File: config.mk
export PLATFORM = asap7
export DESIGN_NAME = cory_fifo_tpram_ctrl
export DESIGN_NICKNAME = d
export VERILOG_FILES = /design/src/rtl/cory_fifo_tpram_ctrl.sv
export SDC_FILE = /design/constraint.sdc
export NUM_CORES = 1
export LEC_CHECK = 0
export ABC_AREA = 1
export BUFFER_PORTS_ARGS = -buffer_cell BUFx2_ASAP7_75t_R
export CAP_MARGIN = 30
export CELL_PAD_IN_SITES_DETAIL_PLACEMENT = 1
export CELL_PAD_IN_SITES_GLOBAL_PLACEMENT = 2
export CORE_ASPECT_RATIO = 0.6
export CORE_MARGIN = 1
export CORE_UTILIZATION = 32
export CORNER = TC
export DETAILED_ROUTE_END_ITERATION = 10
export PLACE_DENSITY = 0.79
export SLEW_MARGIN = 25
export SYNTH_ARGS = -nofsm -noshare
export SYNTH_HDL_FRONTEND = slang
export SYNTH_SLANG_ARGS = --single-unit
File: constraint.sdc
# times in ps, capacitances in fF
create_clock -name clk -period 500 [get_ports clk]
set_input_delay 0 -clock clk [delete_from_list [all_inputs] [get_ports clk]]
set_output_delay 0 -clock clk [all_outputs]
set_load 2 [all_outputs]
File: src/rtl/cory_fifo_tpram_ctrl.sv
// rtl/cory_fifo_tpram_ctrl.sv - FIFO controller for a two-port RAM with registered read.
// A 2-entry output buffer absorbs the RAM read latency so both sides run at one word per clock.
module cory_fifo_tpram_ctrl #(
  parameter int A     = 8,
  parameter int D     = 8,
  parameter int DEPTH = 2**A
) (
  input  logic           clk,
  input  logic           reset,
  input  logic           i_valid,
  input  logic [D-1:0]   i_data,
  output logic           i_ready,
  output logic           o_valid,
  output logic [D-1:0]   o_data,
  input  logic           o_ready,
  output logic [A+1:0]   level,
  output logic           ram_wen,
  output logic [A-1:0]   ram_waddr,
  output logic [D-1:0]   ram_wdata,
  output logic           ram_ren,
  output logic [A-1:0]   ram_raddr,
  input  logic [D-1:0]   ram_rdata
);

  localparam logic [A:0]   DEPTH_N = (A+1)'(DEPTH);
  localparam logic [A-1:0] LAST    = (A)'(DEPTH - 1);

  logic [A-1:0] wptr, rptr;
  logic [A:0]   ram_cnt, ram_cnt_nx;
  logic         rd_pend;
  logic [D-1:0] obuf0, obuf1;
  logic [1:0]   ob_cnt, ob_after_pop, ob_cnt_nx;
  logic         wr, pop, rd_issue;

  function automatic logic [A-1:0] adv(input logic [A-1:0] p);
    return (p == LAST) ? '0 : p + 1'b1;
  endfunction

  assign i_ready = !reset && (ram_cnt < DEPTH_N);
  assign wr      = i_valid & i_ready;
  assign o_valid = (ob_cnt != 2'd0);
  assign o_data  = obuf0;
  assign pop     = o_valid & o_ready;

  // A read may issue only if its word will have a free buffer slot when it lands.
  always_comb begin
    ob_after_pop = ob_cnt - {1'b0, pop};
    ob_cnt_nx    = ob_after_pop + {1'b0, rd_pend};
    rd_issue     = !reset && (ram_cnt != '0) && (ob_cnt_nx < 2'd2);
    ram_cnt_nx   = ram_cnt + (A+1)'(wr) - (A+1)'(rd_issue);
  end

  assign ram_wen   = !wr;
  assign ram_waddr = wptr;
  assign ram_wdata = i_data;
  assign ram_ren   = !rd_issue;
  assign ram_raddr = rptr;

  always_ff @(posedge clk) begin
    if (reset) begin
      wptr    <= '0;
      rptr    <= '0;
      ram_cnt <= '0;
      rd_pend <= 1'b0;
      ob_cnt  <= 2'd0;
      level   <= '0;
    end else begin
      if (wr)       wptr <= adv(wptr);
      if (rd_issue) rptr <= adv(rptr);
      ram_cnt <= ram_cnt_nx;
      rd_pend <= rd_issue;
      ob_cnt  <= ob_cnt_nx;
      level   <= (A+2)'(ram_cnt_nx) + (A+2)'(rd_issue) + (A+2)'(ob_cnt_nx);
    end
  end

  // Capture overrides the shift when the landing slot is the head.
  always_ff @(posedge clk) begin
    if (pop) obuf0 <= obuf1;
    if (rd_pend && !reset) begin
      if (ob_after_pop == 2'd0) obuf0 <= ram_rdata;
      else                      obuf1 <= ram_rdata;
    end
  end

`ifdef SIM
  initial begin
    if (DEPTH < 2 || DEPTH > 2**A) begin
      $display("ERROR: cory_fifo_tpram_ctrl DEPTH=%0d outside 2..%0d", DEPTH, 2**A);
      $finish;
    end
  end

  always_ff @(posedge clk) begin
    if (!reset) assert (ob_cnt_nx != 2'd3) else $error("output buffer overflow");
  end
`endif

endmodule

==> run metrics <==
result of the run=completed; FF+latch area=15.8 µm²; Yosys Warn Count=1; M3 routed wirelength=about 340 µm; count of nets left with antenna violations after detail routing=0; actual transition at the worst max-transition pin=134 ps; main combinational cell family by area after synthesis=simple AND/OR/NAND/NOR gates; final core utilization=between 30% and 40%; wire length per cell after detailed routing=1.68 µm; drc violations=0; data arrival time of the critical path=530 ps; clock buffer count from CTS=5; static leakage=42.2 nW; cell count after placement=470; data required time at the worst endpoint=roughly 550 ps; Hold WS=0.0402 ps; first-iteration detailed-routing DRC count=38; final antenna diode count=0; Power Density=~14000 nW/µm²; Root Buffer=BUFx4; adder-cell share of the synthesized area=1.40%; power share of the clock group=about a tenth; standard-cell row count=33; switching share of power=42.1%; Worst Path Class, Setup=flop to flop; total detailed-routing wirelength=866 µm; filler instances=852; family of cells with the greatest summed delay on the critical path=simple AND/OR/NAND/NOR gates; instance count of the mapped netlist=roughly 370; number of levels the H-tree was split into=2; reported net switching power=311 µW; area leader, netlist=DFFHQNx1; average vias per placed instance=6.07; master of the slowest instance on the critical path=DFFHQNx2; kind of end point of the critical path=flop; layout cell share with drive strength beyond 1=35.9%; CTS tree=done; Max Fanout on Critical Path=4; area occupied by multi-input gates=22.8 µm²; final-layout setup total negative slack=0 ps; HPWL after detailed placement=672 µm; DIE HEIGHT=11.1 µm; XOR/XNOR Fraction of Synth Area=~4.4%; Port Buffers=49; vias in the first global route=2942; detailed-route via count=roughly 3100; number of primary I/O pins=66; Hold Violations, Final=0; maximum number of pins on one net before global-route repair=28; cell chain of the critical path=INVx2 > OA21x2 > INVx1 > NAND2x2 > AOI21x1 > NAND2x1 > AND2x2 > NOR2x1 > FAx1 > INVx1 > AND3x1 > AO21x1 > NAND2x1 > NOR2x1 > AO21x1 > XOR2x2 > AND2x2 > AND3x1; part of the power in registers=30.9%; final estimated routing congestion in global placement=0.576; Final period util=96.6%; count of non-filler cells in the finished layout=514; chip width=17.1 µm; maximum single-stage delay on the critical path=79 ps; share of the synthesized area in the top cell type=36.0%; Pins Over Slew Limit=0; number of iterations in the first detailed-routing pass=4; clock net sink count=54; Yosys cell types=31; Hold Crit Class=input port to primary output; simple-gate share of the synthesized area=30.9%; synthesized-area fraction occupied by ao, oa, aoi and oai cells=15.4%; routed length on M2=438 µm; placeable core region=134 µm²; grt ovf=0; Max Buffers Root-to-Sink=2; synthesized cell area=43.8 µm²; Avg Synthesized Cell Area=0.120 µm²; wire length on M4=71 µm; largest vdd supply drop=roughly 0.0030 V; Post-CTS Setup Bufs=0; wire length of the first global-routing pass=1.42 mm; register bit total from synthesis=54; # nets final=470; leading post-synthesis cells by cell area=DFFHQNx1 (36%), NAND2x1 (7.4%), INVx1 (6.9%); CTS clock-pin slew for the worst setup and hold paths=~30 ps; aggregate global-route resource usage=5.74%; Logic pwr share=59.3%; Internal Pwr Total=between 400 and 500 µW; area of the die=189 µm²; Buf/Inv on CP=3; sequential element share of the synthesized area=36.0%; total of endpoints with negative setup slack in the final report=0; max-capacitance violation count=0; effective utilization at floorplan=32.6%; RSZ-0062 raised after global routing=no; net count of the mapped netlist=388; type of element launching the critical path=flop; layout-stage area growth over the synthesis result=18.8%; fmax=2070 MHz; post-route clock skew=3.55 ps; clock period minus worst slack=483 ps; headroom to the max-slew limit=about three fifths; clock latency on the worst-skew pair=59 ps
## layer usage
layer	GRT usage, %	vias to the layer above	part of all wire, %
M1	-	1286	-
M2	15.2	1663	51
M3	9.19	128	39
M4	2.38	37	8.2
M5	1.45	6	2.3
M6	0.0978	0	0
M7	0	-	0
## sequential cells by signal (all words and copies together) (netlist names)
signal     flops
ram_raddr      8
level         10
ram_waddr      8
obuf1          8
ob_cnt         2
o_data         8
rd_pend        1
ram_cnt        9
## final timing paths
path,startpoint,depth (start not counted),slack (ps),to
max,ob_cnt[0]$_SDFF_PP0_,18,17,level[9]$_SDFF_PP0_
min,i_data[1],0,0.04,ram_wdata[1]
max reg2reg,ob_cnt[0]$_SDFF_PP0_,18,17,level[9]$_SDFF_PP0_
min reg2reg,ram_waddr[0]$_SDFFE_PP0P_,1,53,ram_waddr[0]$_SDFFE_PP0P_
## cell usage after synthesis, drive strengths merged
cell type / count
FA: 3
NOR3: 4
XOR2: 10
AND3: 33
NAND3: 6
NOR2: 32
AND2: 13
OAI21: 11
AOI21: 16
INV: 77
OA21: 16
AO221: 8
AND4: 3
DFFHQN: 54
OR2: 1
OR3: 6
BUF: 20
NAND2: 40
AO21: 9
OR4: 1
XNOR2: 2
## repair_timing
action	4_1_cts	5_1_grt
resized for setup	0	1
setup endpoints to repair	0	2
endpoints found under the hold margin	47	0
hold buffers	36	0
## worst register-to-register path, delay by kind of cell (launching register included)
family,cells,stage delay [ps]
AO/OA/AOI/OAI,4,97
XOR/XNOR,1,35
adder cells (fa/ha/maj),1,23
buffers and inverters,3,51
flip-flops,1,79
AND/OR/NAND/NOR,9,187
## power groups by stage
stage | Combinational, mW | Sequential (mW) | Clock (mW)
floorplan | 0.365 | 0.231 | 0
global placement | 0.423 | 0.234 | 0
detailed placement | 0.426 | 0.235 | 0
CTS | 0.442 | 0.229 | 0.0744
global route | 0.463 | 0.231 | 0.0776
finish | 0.439 | 0.229 | 0.0728
## cell type report
type | count | area share, %
timing repair buffer | 95 | 13.6
multi-input combinational | 214 | 43.9
tap | 66 | 3.70
sequential | 54 | 30.3
inverter | 77 | 6.81
clock buffer | 8 | 1.74
## cell usage in the layout, fill, tap and decap left out, drive strengths merged
cell type,Yosys,layout
OR3,6,6
AND3,33,33
NAND3,6,6
NAND2,40,40
OA21,16,16
AOI21,16,16
DFFHQN,54,54
OR4,1,1
NOR2,32,32
XOR2,10,10
AO21,9,9
OR2,1,1
NOR3,4,4
BUF,20,103
AO221,8,8
INV,77,77
OAI21,11,11
FA,3,3
AND4,3,3
XNOR2,2,2
AND2,13,13
## per-stage QoR
step / setup WS [ps] / cell area, µm² / power [mW]
floorplan: 7.38 / 43.8 / 0.597
global placement: 23.3 / 48.5 / 0.657
detailed placement: 14.5 / 48.5 / 0.661
CTS: 13.8 / 52.0 / 0.745
global route: 0.589 / 52.0 / 0.772
finish: 16.8 / 52.0 / 0.740
## kinds of logic (layout without fill, tap and decap cells)
group,count (synthesis),after routing
adders and majority gates,3,3
and+or+nand+nor,139,139
xor gates and xnor gates,12,12
buffers and inverters,97,180
DFF,54,54
AOI/OAI and AO/OA,60,60
Note: power is estimated with default switching activity, not from simulation.
